--- config.mk ---
export PLATFORM = asap7
export DESIGN_NAME = alu_serial
export DESIGN_NICKNAME = d
export VERILOG_FILES = /design/src/rtl/alu_pkg.sv /design/src/rtl/alu_slice.sv /design/src/rtl/alu_serial.sv
export SDC_FILE = /design/constraint.sdc
export NUM_CORES = 1
export LEC_CHECK = 0
export BUFFER_PORTS_ARGS = -buffer_cell BUFx3_ASAP7_75t_R
export CAP_MARGIN = 30
export CORE_AREA = 1 1 12.8 11.8
export CORNER = WC
export CTS_CLUSTER_DIAMETER = 10
export DETAILED_ROUTE_END_ITERATION = 10
export DIE_AREA = 0 0 13.8 12.8
export PLACE_DENSITY = 0.46
export SKIP_LAST_GASP = 1
export SLEW_MARGIN = 5
export SYNTH_ARGS = -nofsm -noshare
export SYNTH_HDL_FRONTEND = slang
export SYNTH_SLANG_ARGS = --single-unit
--- constraint.sdc ---
# times in ps, capacitances in fF
create_clock -name i_clk -period 910 [get_ports i_clk]
set_clock_uncertainty 15 [all_clocks]
set_input_delay 45.5 -clock i_clk [delete_from_list [all_inputs] [get_ports i_clk]]
set_output_delay 45.5 -clock i_clk [all_outputs]
set_load 2 [all_outputs]
--- src/rtl/alu_pkg.sv ---
// alu_pkg: shared definitions for the slice-serial ALU.
//   - opcode encodings (ALU_ADD .. ALU_CP)
//   - flag bit positions within the {Z,N,H,C} flag vector
//   - FSM state type for the serial sequencer
//   - is_sub(): true for opcodes that use the subtract datapath
package alu_pkg;

    localparam logic [2:0] ALU_ADD = 3'b000;
    localparam logic [2:0] ALU_ADC = 3'b001;
    localparam logic [2:0] ALU_SUB = 3'b010;
    localparam logic [2:0] ALU_SBC = 3'b011;
    localparam logic [2:0] ALU_AND = 3'b100;
    localparam logic [2:0] ALU_XOR = 3'b101;
    localparam logic [2:0] ALU_OR  = 3'b110;
    localparam logic [2:0] ALU_CP  = 3'b111;

    localparam int unsigned FLAG_Z = 3;
    localparam int unsigned FLAG_N = 2;
    localparam int unsigned FLAG_H = 1;
    localparam int unsigned FLAG_C = 0;

    typedef enum logic [1:0] {
        ST_IDLE = 2'd0,
        ST_RUN  = 2'd1,
        ST_DONE = 2'd2
    } state_t;

    function automatic logic is_sub(input logic [2:0] op);
        return (op == ALU_SUB) || (op == ALU_SBC) || (op == ALU_CP);
    endfunction

endpackage

--- src/rtl/alu_slice.sv ---
// alu_slice: combinational SLICE_WIDTH-bit ALU slice.
//   op        : opcode (alu_pkg encodings)
//   a_slice   : operand A slice
//   b_slice   : operand B slice
//   cin       : raw carry into the slice adder (subtract uses A + ~B + carry)
//   res_slice : slice result
//   cout      : raw carry out of the slice adder (0 for logic ops)
module alu_slice
    import alu_pkg::*;
#(
    parameter int unsigned SLICE_WIDTH = 4
) (
    input  logic [2:0]             op,
    input  logic [SLICE_WIDTH-1:0] a_slice,
    input  logic [SLICE_WIDTH-1:0] b_slice,
    input  logic                   cin,
    output logic [SLICE_WIDTH-1:0] res_slice,
    output logic                   cout
);

    logic [SLICE_WIDTH-1:0] b_eff;
    logic [SLICE_WIDTH:0]   sum;

    always_comb begin
        b_eff = is_sub(op) ? ~b_slice : b_slice;
        sum   = {1'b0, a_slice} + {1'b0, b_eff} + {{SLICE_WIDTH{1'b0}}, cin};

        res_slice = sum[SLICE_WIDTH-1:0];
        cout      = 1'b0;
        case (op)
            ALU_AND: res_slice = a_slice & b_slice;
            ALU_XOR: res_slice = a_slice ^ b_slice;
            ALU_OR:  res_slice = a_slice | b_slice;
            default: cout      = sum[SLICE_WIDTH];
        endcase
    end

endmodule

--- src/rtl/alu_serial.sv ---
// alu_serial: slice-serial ALU with valid/ready handshake.
// Processes a DATA_WIDTH operation in DATA_WIDTH/SLICE_WIDTH cycles, LSB
// slice first, producing Game Boy style {Z,N,H,C} flags.
//   i_clk, i_rst_n : clock (rising edge), async active-low reset
//   i_valid/o_ready: request handshake; i_control/i_data_A/i_data_B sampled
//                    on the accepting edge
//   o_valid        : one-cycle completion strobe
//   o_data/o_flags : result and {Z,N,H,C}, held until the next completion
module alu_serial
    import alu_pkg::*;
#(
    parameter int unsigned OPCODE_WIDTH = 3,
    parameter int unsigned DATA_WIDTH   = 8,
    parameter int unsigned SLICE_WIDTH  = 4,
    parameter int unsigned HALF_BIT     = 4
) (
    input  logic                    i_clk,
    input  logic                    i_rst_n,
    input  logic                    i_valid,
    output logic                    o_ready,
    input  logic [OPCODE_WIDTH-1:0] i_control,
    input  logic [DATA_WIDTH-1:0]   i_data_A,
    input  logic [DATA_WIDTH-1:0]   i_data_B,
    output logic                    o_valid,
    output logic [DATA_WIDTH-1:0]   o_data,
    output logic [3:0]              o_flags
);

    localparam int unsigned N_SLICES = DATA_WIDTH / SLICE_WIDTH;
    localparam int unsigned IDX_W    = (N_SLICES > 1) ? $clog2(N_SLICES) : 1;
    localparam logic [IDX_W-1:0] LAST_IDX = IDX_W'(N_SLICES - 1);
    localparam logic [IDX_W-1:0] H_IDX    = IDX_W'(HALF_BIT / SLICE_WIDTH - 1);

    if ((DATA_WIDTH % SLICE_WIDTH) != 0 || (HALF_BIT % SLICE_WIDTH) != 0 ||
        HALF_BIT == 0 || HALF_BIT >= DATA_WIDTH || OPCODE_WIDTH < 3) begin : g_bad_cfg
        $error("alu_serial: illegal parameter combination");
    end

    state_t                  state;
    logic [OPCODE_WIDTH-1:0] op_q;
    logic [DATA_WIDTH-1:0]   a_q;
    logic [DATA_WIDTH-1:0]   b_q;
    logic [DATA_WIDTH-1:0]   res_sh;
    logic [IDX_W-1:0]        idx;
    logic                    carry;
    logic                    h_q;

    logic [2:0]              op3;
    logic [SLICE_WIDTH-1:0]  a_sl;
    logic [SLICE_WIDTH-1:0]  b_sl;
    logic [SLICE_WIDTH-1:0]  slice_res;
    logic                    slice_cout;
    logic [DATA_WIDTH-1:0]   res_next;
    logic [3:0]              flags_next;
    logic                    h_raw;
    logic                    accept;
    logic                    cin_init;

    assign op3    = op_q[2:0];
    assign accept = i_valid && o_ready;
    assign a_sl   = a_q[idx*SLICE_WIDTH +: SLICE_WIDTH];
    assign b_sl   = b_q[idx*SLICE_WIDTH +: SLICE_WIDTH];

    alu_slice #(
        .SLICE_WIDTH(SLICE_WIDTH)
    ) u_slice (
        .op        (op3),
        .a_slice   (a_sl),
        .b_slice   (b_sl),
        .cin       (carry),
        .res_slice (slice_res),
        .cout      (slice_cout)
    );

    // Initial raw carry into slice 0. Subtract runs as A + ~B + ~borrow_in,
    // so SUB/CP start at 1 and SBC starts at the inverted C flag.
    always_comb begin
        cin_init = 1'b0;
        case (i_control[2:0])
            ALU_ADC: cin_init = o_flags[FLAG_C];
            ALU_SUB,
            ALU_CP:  cin_init = 1'b1;
            ALU_SBC: cin_init = ~o_flags[FLAG_C];
            default: cin_init = 1'b0;
        endcase
    end

    // Final-slice view: merge the current slice into the shadow result and
    // convert raw adder carries into borrows for the subtract family.
    always_comb begin
        res_next = res_sh;
        res_next[idx*SLICE_WIDTH +: SLICE_WIDTH] = slice_res;

        h_raw = (idx == H_IDX) ? slice_cout : h_q;

        flags_next         = '0;
        flags_next[FLAG_Z] = (res_next == '0);
        flags_next[FLAG_N] = is_sub(op3);
        case (op3)
            ALU_ADD, ALU_ADC: begin
                flags_next[FLAG_H] = h_raw;
                flags_next[FLAG_C] = slice_cout;
            end
            ALU_SUB, ALU_SBC, ALU_CP: begin
                flags_next[FLAG_H] = ~h_raw;
                flags_next[FLAG_C] = ~slice_cout;
            end
            default: begin
                flags_next[FLAG_H] = 1'b0;
                flags_next[FLAG_C] = 1'b0;
            end
        endcase
    end

    always_ff @(posedge i_clk or negedge i_rst_n) begin
        if (!i_rst_n) begin
            state   <= ST_IDLE;
            o_valid <= 1'b0;
            o_ready <= 1'b1;
            o_data  <= '0;
            o_flags <= '0;
            op_q    <= '0;
            a_q     <= '0;
            b_q     <= '0;
            res_sh  <= '0;
            idx     <= '0;
            carry   <= 1'b0;
            h_q     <= 1'b0;
        end else begin
            o_valid <= 1'b0;
            case (state)
                ST_IDLE, ST_DONE: begin
                    if (accept) begin
                        op_q    <= i_control;
                        a_q     <= i_data_A;
                        b_q     <= i_data_B;
                        carry   <= cin_init;
                        idx     <= '0;
                        res_sh  <= '0;
                        h_q     <= 1'b0;
                        o_ready <= 1'b0;
                        state   <= ST_RUN;
                    end else begin
                        o_ready <= 1'b1;
                        state   <= ST_IDLE;
                    end
                end
                ST_RUN: begin
                    res_sh <= res_next;
                    carry  <= slice_cout;
                    if (idx == H_IDX) begin
                        h_q <= slice_cout;
                    end
                    if (idx == LAST_IDX) begin
                        o_data  <= res_next;
                        o_flags <= flags_next;
                        o_valid <= 1'b1;
                        o_ready <= 1'b1;
                        state   <= ST_DONE;
                    end else begin
                        idx <= idx + 1'b1;
                    end
                end
                default: begin
                    o_ready <= 1'b1;
                    state   <= ST_IDLE;
                end
            endcase
        end
    end

endmodule
## After elaboration in Yosys (flattened, before gate mapping)

Index checks and enable logic that the tools add are counted.

| storage, ports and cells | value |
|---|---|
| register bits | 46 |
| bits of input ports | 22 |
| output and inout port bits | 14 |
| word-level logic and storage cells | 80 |

| cells by class | value |
|---|---|
| add/subtract/negate cells | 4 |
| equality and inequality tests | 15 |
| shift-type cells | 4 |
| multiplexer cells | 23 |
| bitwise operators | 7 |
| reduce and logical (&&, ||, !) cells | 15 |

Operators with widths:

| operator | number |
|---|---|
| 3-bit negation with 34-bit output | 1 |
| 4-bit by 34-bit variable shift with 8-bit output (first input constant) | 1 |
| 4-bit by 34-bit variable part select with 8-bit output | 1 |
| 8-bit one-hot mux with 2 select lines | 1 |
| 8-bit by 4-bit variable part select with 4-bit output | 2 |
| 3-bit equality test (second input constant) | 5 |
| 3-bit by 2-bit equality test with 1-bit output (second input constant) | 4 |
| 4-bit one-hot mux with 3 select lines | 1 |
| 1-bit 2-to-1 mux | 10 |
| 8-bit bitwise mux | 1 |
| 8-bit logical NOT | 1 |
| 8-bit 2-to-1 mux | 1 |
| 1-bit one-hot mux with 2 select lines | 4 |
| 2-bit one-hot mux with 2 select lines | 2 |
| 3-bit by 1-bit equality test with 1-bit output (second input constant) | 2 |
| 2-bit AND reduction | 3 |
| 2-bit OR reduction | 3 |
| 3-bit OR reduction | 2 |
| 4-bit by 4-bit adder with 5-bit output | 1 |
| 5-bit by 1-bit adder with 5-bit output | 1 |
| 4-bit bitwise AND | 1 |
| 4-bit 2-to-1 mux | 1 |
| 2-bit != test (second input constant) | 2 |
| 4-bit inverter | 1 |
| other kinds (13) | 16 |

## Longest topological paths before layout

Gate-level depths: netlist (run 1).

| logic depth | value |
|---|---|
| depth in word-level cells | 10 |
| gate-level depth with buffers | 12 |
| gate-level depth less buffers | 11 |

## Modules after synthesis

A second synthesis (run 1) with hierarchy kept.

| unflattened totals | value |
|---|---|
| cells, all modules | 280 |
| area total of the unflattened synthesis | 37.966 um^2 |

Modules (own cells, without submodules):

| module | instances | cells an instance | area each (um^2) | sequential area each (um^2) |
|---|---|---|---|---|
| alu_serial | 1 | 213 | 30.866 | 16.300 |
| alu_slice | 1 | 67 | 7.100 | 0.000 |

## Least setup slack after synthesis (run 1)

Ideal clock, no wire load.

| timing | value |
|---|---|
| path type | flip-flop to flip-flop |
| start point | register idx |
| end point | register o_flags[3] |
| setup time | 34.9 ps |
| data arrival time | 687.0 ps |
| required time | 860.1 ps |
| path slack | 173.1 ps |
| cell stages (with the launch flop) | 12 |
| path buffers | 1 |
| clock period less this slack | 736.9 ps |
| cell sequence | DFFASRHQNx1 BUFx2 AND2x2 AO21x1 XNOR2x2 FAx1 FAx1 NAND2x1 OA211x2 AND4x1 AND5x1 AO22x2 |

| between the ends | value |
|---|---|
| longest elaborated chain between the ends | 9 |
| elaborated cells on any way between the ends | 16 |
| those cells by class | 3 x add/sub; 4 x shift; 3 x mux; 4 x bitwise; 2 x reduce/logical |

RTL lines:

| what | line | text |
|---|---|---|
| from (decl) | alu_serial.sv:44 | `logic [IDX_W-1:0] idx;` |
| from (signal assigned) | alu_serial.sv:161 | `idx <= idx + 1'b1;` |
| 8-bit by 4-bit variable part select with 4-bit output | alu_serial.sv:62 | `assign b_sl = b_q[idx*SLICE_WIDTH +: SLICE_WIDTH];` |
| 4-bit inverter | alu_slice.sv:25 | `b_eff = is_sub(op) ? ~b_slice : b_slice;` |
| 4-bit 2-to-1 mux | alu_slice.sv:25 |  |
| 4-bit by 4-bit adder with 5-bit output | alu_slice.sv:26 | `sum = {1'b0, a_slice} + {1'b0, b_eff} + {{SLICE_WIDTH{1'b0}}, cin};` |
| 5-bit by 1-bit adder with 5-bit output | alu_slice.sv:26 |  |
| 4-bit one-hot mux with 3 select lines | alu_slice.sv:30 | `case (op)` |
| 4-bit by 34-bit variable part select with 8-bit output | alu_serial.sv:92 | `res_next[idx*SLICE_WIDTH +: SLICE_WIDTH] = slice_res;` |
| 8-bit bitwise mux | alu_serial.sv:92 |  |
| 8-bit logical NOT | alu_serial.sv:97 | `flags_next[FLAG_Z] = (res_next == '0);` |
| to (signal assigned) | alu_serial.sv:156 | `o_flags <= flags_next;` |
| to (decl) | alu_serial.sv:26 | `output logic [3:0] o_flags` |

Several ways; a longest one is shown, not always the timed one.
A chain may end at the register's enable or synchronous reset.

## Final worst setup path (run 1)

Ends and elaborated chain as after synthesis.

==> out/qor.yml, run 1 <==
run_status:
  status: "finished, violations left"
  violations: "hold timing"
drt:
  drt_first_pass_iters: 4
  drc: 0
  final_antenna_net_count: 0
  drtIter0Drc: 54
  vias: 2649
  drt_wl_total_um: 728
  avgViaCountPerCell: 5.87
  wl_per_cell_um: 1.61
cts:
  cts_root_buf: "BUFx4"
  clk_path_buf_depth: 2
  clkLatencyLatePin_ps: 83
  cts.sinks: 42
  cts_buffers: 5
  clkTransAtPathRegs_ps: 37
  cts_tree: "done"
  cts_setup_buffers: 0
  cts-htree-levels: 2
synthesis:
  synth.distinct_cells: 35
  synthArstFlopShare_pct: 100
  synth_seq_area_share_pct: 43.4
  synth.avg_cell_area_sq_um: 0.141
  synthesis.area_sq_um: 36.7
  synth-main-ff-cell: "DFFASRHQNx1"
  ys_seq_elements: 42
  synth_cells: 261
  yosysWarnings: 1
layout:
  layout_common_cells: "BUFx2, DFFASRHQNx1, TIEHIx1, AO21x1, BUFx3"
  final_layout_size_suffix_gt1_share_pct: 34.9
  fin_nets: 396
  final_common_cell: "BUFx2"
  area_growth_pct: 26.6
  antenna_cells: 0
floorplanning:
  fp.dieH_um: 12.8
  row_count: 39
  initial_core_util_pct: 29.6
  core_sq_um: 124
  io_pins: 36
  die_w_um: 13.8
  die_area_sq_um: 177
placement:
  globalplace.congestion: 0.552
  dp_hpwl_um: 545
  io_buffers: 35
global_routing:
  first_global_vias: 2558
  grt_pass1_wl_um: 1230
  grt-ovfl-total: 0
  track_usage_pct: 5.40
  grt_max_degree: 44
sta:
  worstMarginPinSlew_ps: 213
  rsz0062_at_grt: "false"
  final_max_slew_viol_count: 0
  slew_headroom_pct: 33.4
  fmax_mhz: 1310
  period_minus_slack_ps: 762
  fin_crit_sh_pct: 83.8
  setup-violations-final: 0
  fin_tns_setup_ps: 0
  hold-worst-slack_ps: -4.51
  hold_violations: 18
worst_setup_path:
  crit_path_max_fanout: 14
  setup.worst_path.end_class: "register"
  worstPathArrival_ps: 804
  cp.required_ps: 951
  startpoint_type: "register"
  path_class: "reg2reg"
worst_hold_path:
  min_path_type: "in2async"
run:
  drv_cap: 0
[per-stage QoR]
stage	hold WS [ps]	area, sq um	setup WS (ps)	std cells	utilization (%)
6_report	-4.51	46.5	148	451	37.5
4_1_cts	1.71	46.3	147	449	37.4
2_1_floorplan	-12.3	38.5	173	302	-
3_5_place_dp	64.9	42.9	151	404	34.6
5_1_grt	2.38	46.5	119	451	37.5
3_3_place_gp	64.5	42.9	160	404	34.6
[cells in the mapped netlist (2+ instances only)]
master,n,area share (%)
AOI21x1,4,1.3
AO22x1,4,1.4
DFFASRHQNx1,42,43
NOR2x1,31,7.4
BUFx2,10,2.0
XNOR2x2,5,2.2
OR3x1,10,2.4
AND3x1,6,1.4
OA211x2,6,1.9
OAI21x1,6,1.9
MAJx2,2,0.72
AO21x1,37,8.8
AND4x1,2,0.56
OR5x1,2,0.64
AND5x1,3,0.95
INVx2,3,0.48
AND2x2,15,3.6
OA21x2,8,2.2
INVx1,25,3.0
AOI211x1,4,1.9
OR2x2,3,0.72
FAx1,2,1.1
OAI22x1,6,2.4
BUFx3,3,0.72
XNOR2x1,2,0.95
NAND2x1,11,2.6
[cell type report]
cell class	instances	area [sq um]
fill	653	77.5
multi-input combinational	175	18.2
sequential	42	15.9
timing repair buffer	78	6.21
tap	78	2.27
tie	42	1.84
inverter	28	1.27
clock buffer	7	0.656
clock inverter	1	0.0729
[routing by layer]
metal,wire length (um),global-route usage [%],vias up,share of wire (%)
M2,309,12.2,1485,42
M7,0,0,-,0
M3,359,10.9,84,49
M6,2,0,0,0.27
M4,42,2.12,21,5.8
M5,14,1.13,2,1.9
M1,-,-,1057,-
[critical path, stage by stage (launching register included)]
cell and delay [ps]:
DFFASRHQNx1 127, INVx2 66, AO21x1 57, XNOR2x2 64, FAx1 82, FAx1 102, NAND2x1 31, OA211x2 50
AND4x1 45, AND5x1 62, AO22x2 33
[sequential cells by signal (all words and copies together), names as in the netlist]
register  cells
h_q           1
o_flags       4
res_sh        4
o_valid       1
idx           1
carry         1
o_data        8
state         2
op3           3
a_q           8
o_ready       1
b_q           8
[worst paths after layout]
kind | start | to | slack (ps) | cells after the start
max | idx$_DFFE_PN0P_ | o_flags[3]$_DFFE_PN0P_ | 148 | 10
min | i_rst_n | o_data[6]$_DFFE_PN0P_ | -5 | 2
min reg2reg | o_data[4]$_DFFE_PN0P_ | o_data[4]$_DFFE_PN0P_ | 67 | 1
max in group asynchronous | i_rst_n | o_ready$_DFFE_PN1P_ | 790 | 2
min in group i_clk | i_data_A[6] | a_q[6]$_DFFE_PN0P_ | 23 | 4
max reg2reg | idx$_DFFE_PN0P_ | o_flags[3]$_DFFE_PN0P_ | 148 | 10
[logic make-up (layout without fill, tap and decap cells)]
kind of cell	Yosys count	after routing	share of synthesized area, %
other cells	1	42	0.119
compound gates	79	79	23.7
fa+ha+maj	4	4	1.83
xor+xnor	7	7	3.14
buf+inv	43	114	6.87
flops	42	42	43.4
simple gates	85	85	21.0
[timing repair]
item                      CTS  global route
hold buffers               37             2
gates resized for setup     0             0
hold endpoints to repair   60             2
Power of run 1 is left out: the tool's default activity adds up to more than one toggle a clock period on the data nets, which glitch-free logic cannot reach.
==> run 2, diff against run 1 <==
--- a/config.mk
+++ b/config.mk
@@ -12,7 +12,7 @@
 export CTS_CLUSTER_DIAMETER = 10
 export DETAILED_ROUTE_END_ITERATION = 10
 export DIE_AREA = 0 0 13.8 12.8
-export PLACE_DENSITY = 0.46
+export PLACE_DENSITY = 0.48
 export SKIP_LAST_GASP = 1
 export SLEW_MARGIN = 5
 export SYNTH_ARGS = -nofsm -noshare
==> constraint.sdc (replaced) <==
# times in ps, capacitances in fF
create_clock -name i_clk -period 700 [get_ports i_clk]
set_clock_uncertainty 15 [all_clocks]
set_input_delay 35 -clock i_clk [delete_from_list [all_inputs] [get_ports i_clk]]
set_output_delay 35 -clock i_clk [all_outputs]
set_load 2 [all_outputs]
==> run 2 against run 1 <==
  * The run now ends clean
  * Maximum frequency increased by 13%
  * Register-to-register slack got worse by 120 ps
  * Die area unchanged
  * Core utilization increased by 0.71 points
  * Wire length increased by 1.9%
  * Cell count increased by 2.2%
  * Cell area increased by 1.9%
  * Critical endpoint unchanged
  * Largest cell class unchanged
  * Highest routed layer is now M5
==> out/qor.yml, run 2 (synthesis gave the netlist of run 1 again) <==
worst_setup_path:
  ff2ff_path_depth: 10  # unchanged
  critPathBufInv: 0  # -1
  r2r-start: "idx$_DFFE_PN0P_"
  path_class: "reg2reg"
  regToRegEndpoint: "o_flags[3]$_DFFE_PN0P_"
  crit_top_cell: "FAx1"
  cp_num_cells: 10  # unchanged
  worstPathArrival_ps: 715  # -88 ps
  worst_path_max_delay_cell: "DFFASRHQNx1"
  startpoint_type: "register"
  cp_cell_sequence: "AND2x2 -> AO21x1 -> XNOR2x2 -> FAx1 -> FAx1 -> NAND2x1 -> OA211x2 -> AND4x1 -> AND5x1 -> AO22x2"
  r2r_setup_slack_ps: 23  # -125 ps
  cp.required_ps: 738  # -213 ps
  crit_path_max_fanout: 7  # -7
  path_delay_family: "simple AND/OR/NAND/NOR gates"
  slowest_delay_ps: 124  # -3 ps
  setup.worst_path.end_class: "register"
global_routing:
  first_global_vias: 2573  # +0.59%
  grt-busiest-layer: "M2"
  grt_max_degree: 43  # -2.3%
  grt-ovfl-total: 0  # unchanged
  use_m4_pct: 2.12  # unchanged
  track_usage_pct: 5.45  # +0.044 points
  grtUsagem3_pct: 10.8  # -0.17 points
  m2_usage_pct: 12.5  # +0.35 points
  grt_pass1_wl_um: 1250  # +1.1%
drt:
  drtIter0Drc: 43  # -20%
  drt_wl_total_um: 742  # +1.9%
  vias: 2704  # +2.1%
  wl_per_cell_um: 1.61  # -0.29%
  final_antenna_net_count: 0  # unchanged
  avgViaCountPerCell: 5.87  # -0.14%
  drt_first_pass_iters: 3  # -1
  drc: 0  # unchanged
cts:
  cts_tree: "done"
  clkLatencyLatePin_ps: 81  # about the same
  cts_root_buf: "BUFx4"
  cts-htree-levels: 2  # unchanged
  cts_buffers: 5  # unchanged
  clk_path_buf_depth: 2  # unchanged
  cts.sinks: 42  # unchanged
  clkTransAtPathRegs_ps: 35  # -2 ps
floorplanning:
  die_area_sq_um: 177  # unchanged
  fp.dieH_um: 12.8  # unchanged
  io_pins: 36  # unchanged
  initial_core_util_pct: 29.6  # unchanged
  core_sq_um: 124  # unchanged
  die_w_um: 13.8  # unchanged
  row_count: 39  # unchanged
layout:
  area_growth_pct: 29.0
  reg_top3: "a_q: 8 flops, b_q: 8 flops, o_data: 8 flops"
  nFillCells: 630  # -3.5%
  layout_common_cells: "BUFx2, DFFASRHQNx1, TIEHIx1, AO21x1, BUFx3"
  final_common_cell: "BUFx2"
  fin_nets: 407  # +2.8%
  multi_input_area_sq_um: 18.2  # unchanged
  final_layout_size_suffix_gt1_share_pct: 36.6  # +1.7 points
  seqCellArea_sq_um: 15.9  # unchanged
  antenna_cells: 0  # unchanged
  utilization_pct: 38.2  # +0.71 points
placement:
  globalplace.congestion: 0.566  # +2.5%
  dp_hpwl_um: 548  # +0.64%
  io_buffers: 35  # unchanged
run:
  drv_cap: 0  # unchanged
sta:
  period_minus_slack_ps: 677  # -85.5 ps
  fmax_mhz: 1480  # +13%
  hold_violations: 0  # -18
  worstMarginPinSlew_ps: 208  # -4.84 ps
  slew_headroom_pct: 34.9  # +1.5 points
  rsz0062_at_grt: "false"
  setup-violations-final: 0  # unchanged
  final_max_slew_viol_count: 0  # unchanged
  fin_crit_sh_pct: 96.7  # +13 points
worst_hold_path:
  min_path_type: "in2async"
run_status:
  status: "finished clean"
==> run 2: cell type report <==
type | count | area share, %
Inverter | 28 | 2.68
Clock buffer | 7 | 1.39
Tap cell | 78 | 4.81
Timing Repair Buffer | 89 | 15.1
Sequential cell | 42 | 33.6
Multi-Input combinational cell | 175 | 38.5
Tie cell | 42 | 3.88
==> run 2: worst reg2reg max path, stage by stage (launching register included) <==
cell and delay [ps]:
DFFASRHQNx1 124, AND2x2 50, AO21x1 47, XNOR2x2 53, FAx1 43, FAx1 116, NAND2x1 24, OA211x2 49
AND4x1 44, AND5x1 54, AO22x2 32
==> run 2: worst max-delay path by stage <==
stage          slack [ps]                      to             from
2_1_floorplan         -28  o_flags[3]$_DFFE_PN0P_  idx$_DFFE_PN0P_
3_3_place_gp           36  o_flags[3]$_DFFE_PN0P_  idx$_DFFE_PN0P_
3_5_place_dp           26  o_flags[3]$_DFFE_PN0P_  idx$_DFFE_PN0P_
4_1_cts                21  o_flags[3]$_DFFE_PN0P_  idx$_DFFE_PN0P_
5_1_grt                 3  o_flags[3]$_DFFE_PN0P_  idx$_DFFE_PN0P_
6_report               23  o_flags[3]$_DFFE_PN0P_  idx$_DFFE_PN0P_
==> run 2: what timing repair did <==
action                    4_1_cts  5_1_grt
hold buffers                   43        0
setup buffers                   0        0
hold endpoints to repair       60        0
==> run 2: layer usage <==
layer  share of wire, %  routed length (um)  up-vias
M7                    0                   0        -
M6                    0                   0        0
M5                  2.2                  16        0
M4                  6.7                  50       18
M3                   49                 361       99
M2                   42                 313     1511
M1                    -                   -     1076
==> run 2: stage by stage <==
stage	setup WS [ps]	cells	setup TNS, ps	hold WS, ps	cell area (sq um)
after detailed placement	26.2	411	0	54.3	43.5
after global routing	3.30	461	0	5.17	47.3
after global placement	35.7	411	0	54.0	43.5
after floorplan	-27.5	302	-27.5	-22.8	38.6
final	23.2	461	0	5.00	47.3
after CTS	21.2	461	0	4.48	47.3
Power of run 2 is left out for the same reason.
==> run 3, diff against run 2 <==
--- a/config.mk
+++ b/config.mk
@@ -10,9 +10,9 @@
 export CORE_AREA = 1 1 12.8 11.8
 export CORNER = WC
 export CTS_CLUSTER_DIAMETER = 10
+export CTS_CLUSTER_SIZE = 14
 export DETAILED_ROUTE_END_ITERATION = 10
 export DIE_AREA = 0 0 13.8 12.8
-export PLACE_DENSITY = 0.48
 export SKIP_LAST_GASP = 1
 export SLEW_MARGIN = 5
 export SYNTH_ARGS = -nofsm -noshare
==> run 3 against run 2 <==
  * Highest routed layer unchanged
  * Critical path depth did not move
  * Die area is the same
  * Non-clock buffer count did not move
  * Wire length is 5.5% lower
  * Maximum frequency rose by 1.4%
  * Sequential share of layout area is 0.13 points lower
  * Setup slack improved by 9.5 ps
  * First-iteration DRC count shrank 28%
==> out/qor.yml, run 3 (synthesis gave the netlist of run 1 again) <==
run_status:
  status: "finished clean"
global_routing:
  grt-ovfl-total: 0  # unchanged
  use_m4_pct: 2.07  # -0.045 points
  grtUsagem3_pct: 10.2  # -0.59 points
  m2_usage_pct: 11.7  # -0.80 points
  track_usage_pct: 5.17  # -0.27 points
  grt_max_degree: 42  # -2.3%
  grt-busiest-layer: "M2"
  first_global_vias: 2604  # +1.2%
  grt_pass1_wl_um: 1200  # -3.7%
sta:
  slew_headroom_pct: 41.6  # +6.7 points
  final_max_slew_viol_count: 0  # unchanged
  hold-worst-slack_ps: 3.51  # -1.49 ps
  rsz0062_at_grt: "false"
  worstMarginPinSlew_ps: 187  # -21.5 ps
  fin_crit_sh_pct: 95.3  # -1.4 points
  fmax_mhz: 1500  # +1.4%
  period_minus_slack_ps: 667  # -9.53 ps
  setup-violations-final: 0  # unchanged
  hold_violations: 0  # unchanged
worst_setup_path:
  critPathBufInv: 1  # +1
  cp.required_ps: 740  # about the same
  setup.worst_path.end_class: "register"
  r2r-start: "idx$_DFFE_PN0P_"
  path_class: "reg2reg"
  path_delay_family: "adder cells"
  crit_path_max_fanout: 7  # unchanged
  slowest_delay_ps: 118  # -5 ps
  worst_path_max_delay_cell: "DFFASRHQNx1"
  worstPathArrival_ps: 707  # -8 ps
  startpoint_type: "register"
  cp_cell_sequence: "INVx2 -> AO21x1 -> XNOR2x2 -> FAx1 -> FAx1 -> NAND2x1 -> OA211x2 -> AND4x1 -> AND5x1 -> AO22x2"
  crit_top_cell: "FAx1"
  crit_start: "idx$_DFFE_PN0P_"
drt:
  drt_wl_total_um: 701  # -5.5%
  drc: 0  # unchanged
  vias: 2645  # -2.2%
  drtIter0Drc: 31  # -28%
  final_antenna_net_count: 0  # unchanged
  wl_per_cell_um: 1.52  # -5.5%
  drt_first_pass_iters: 2  # -1
  avgViaCountPerCell: 5.74  # -2.2%
layout:
  fin_nets: 407  # unchanged
  reg_top3: "a_q: 8 flops, b_q: 8 flops, o_data: 8 flops"
  final_layout_size_suffix_gt1_share_pct: 36.6  # unchanged
  final_common_cell: "BUFx2"
  area_growth_pct: 29.5
  antenna_cells: 0  # unchanged
  layout_common_cells: "BUFx2, DFFASRHQNx1, TIEHIx1, AO21x1, BUFx3"
  utilization_pct: 38.3  # +0.15 points
  stdcell_area_sq_um: 47.5  # +0.40%
cts:
  cts_setup_buffers: 0  # unchanged
  clkTransAtPathRegs_ps: 36  # about the same
  cts.sinks: 42  # unchanged
  clkLatencyLatePin_ps: 82  # about the same
  cts_root_buf: "BUFx4"
  cts-htree-levels: 2  # unchanged
  clk_path_buf_depth: 2  # unchanged
  cts_tree: "done"
  cts_buffers: 5  # unchanged
floorplanning:
  die_w_um: 13.8  # unchanged
  core_sq_um: 124  # unchanged
  initial_core_util_pct: 29.6  # unchanged
  die_area_sq_um: 177  # unchanged
  fp.dieH_um: 12.8  # unchanged
  row_count: 39  # unchanged
  io_pins: 36  # unchanged
placement:
  io_buffers: 35  # unchanged
  globalplace.congestion: 0.551  # -2.7%
  placed_area_sq_um: 43.4  # -0.17%
  dp_hpwl_um: 533  # -2.8%
worst_hold_path:
  min_path_type: "in2async"
run:
  drv_cap: 0  # unchanged
run 3: cell types whose count changed in the layout (fill, tap and decap cells not counted):
cell and delta:
BUFx2 -1, BUFx10 +2, BUFx6f -1
run 3: metal layers:
layer	wire length, um	vias to the layer above
M1	-	1076
M2	304	1452
M3	333	104
M4	49	13
M5	13	0
M6	0	0
M7	0	-
run 3: tightest hold or removal path: stages:
cell   delay (ps)
BUFx2          19
BUFx2          23
BUFx2          23
BUFx3          23
BUFx2          26
run 3: final timing paths:
kind                                     endpoint  slack [ps]  depth (start not counted)
max                        o_flags[3]$_DFFE_PN0P_          33                         10
min                           o_ready$_DFFE_PN1P_           4                          5
max in group asynchronous      a_q[7]$_DFFE_PN0P_         597                          5
min reg2reg                 o_data[4]$_DFFE_PN0P_          67                          1
min in group i_clk            o_ready$_DFFE_PN1P_           7                          3
max reg2reg                o_flags[3]$_DFFE_PN0P_          33                         10
run 3: per-stage QoR:
stage / TNS (ps) / instances / setup WS, ps
floorplan: -27.5 / 302 / -27.5
global placement: 0 / 411 / 42.3
detailed placement: 0 / 411 / 28.5
CTS: 0 / 461 / 24.6
global route: 0 / 461 / 8.81
finish: 0 / 461 / 32.8
run 3: cell type report:
class,instances,area [sq um]
Clock buffer,7,0.919
Sequential cell,42,15.9
Timing Repair Buffer,89,7.09
Tap cell,78,2.27
Multi-Input combinational cell,175,18.2
Tie cell,42,1.84
Inverter,28,1.27
Fill cell,628,76.4
run 3: what timing repair did:
item                                    4_1_cts  5_1_grt
endpoints found under the setup margin        0        1
hold endpoints to repair                     61        0
hold buffers                                 43        0
Power of run 3 is left out for the same reason.
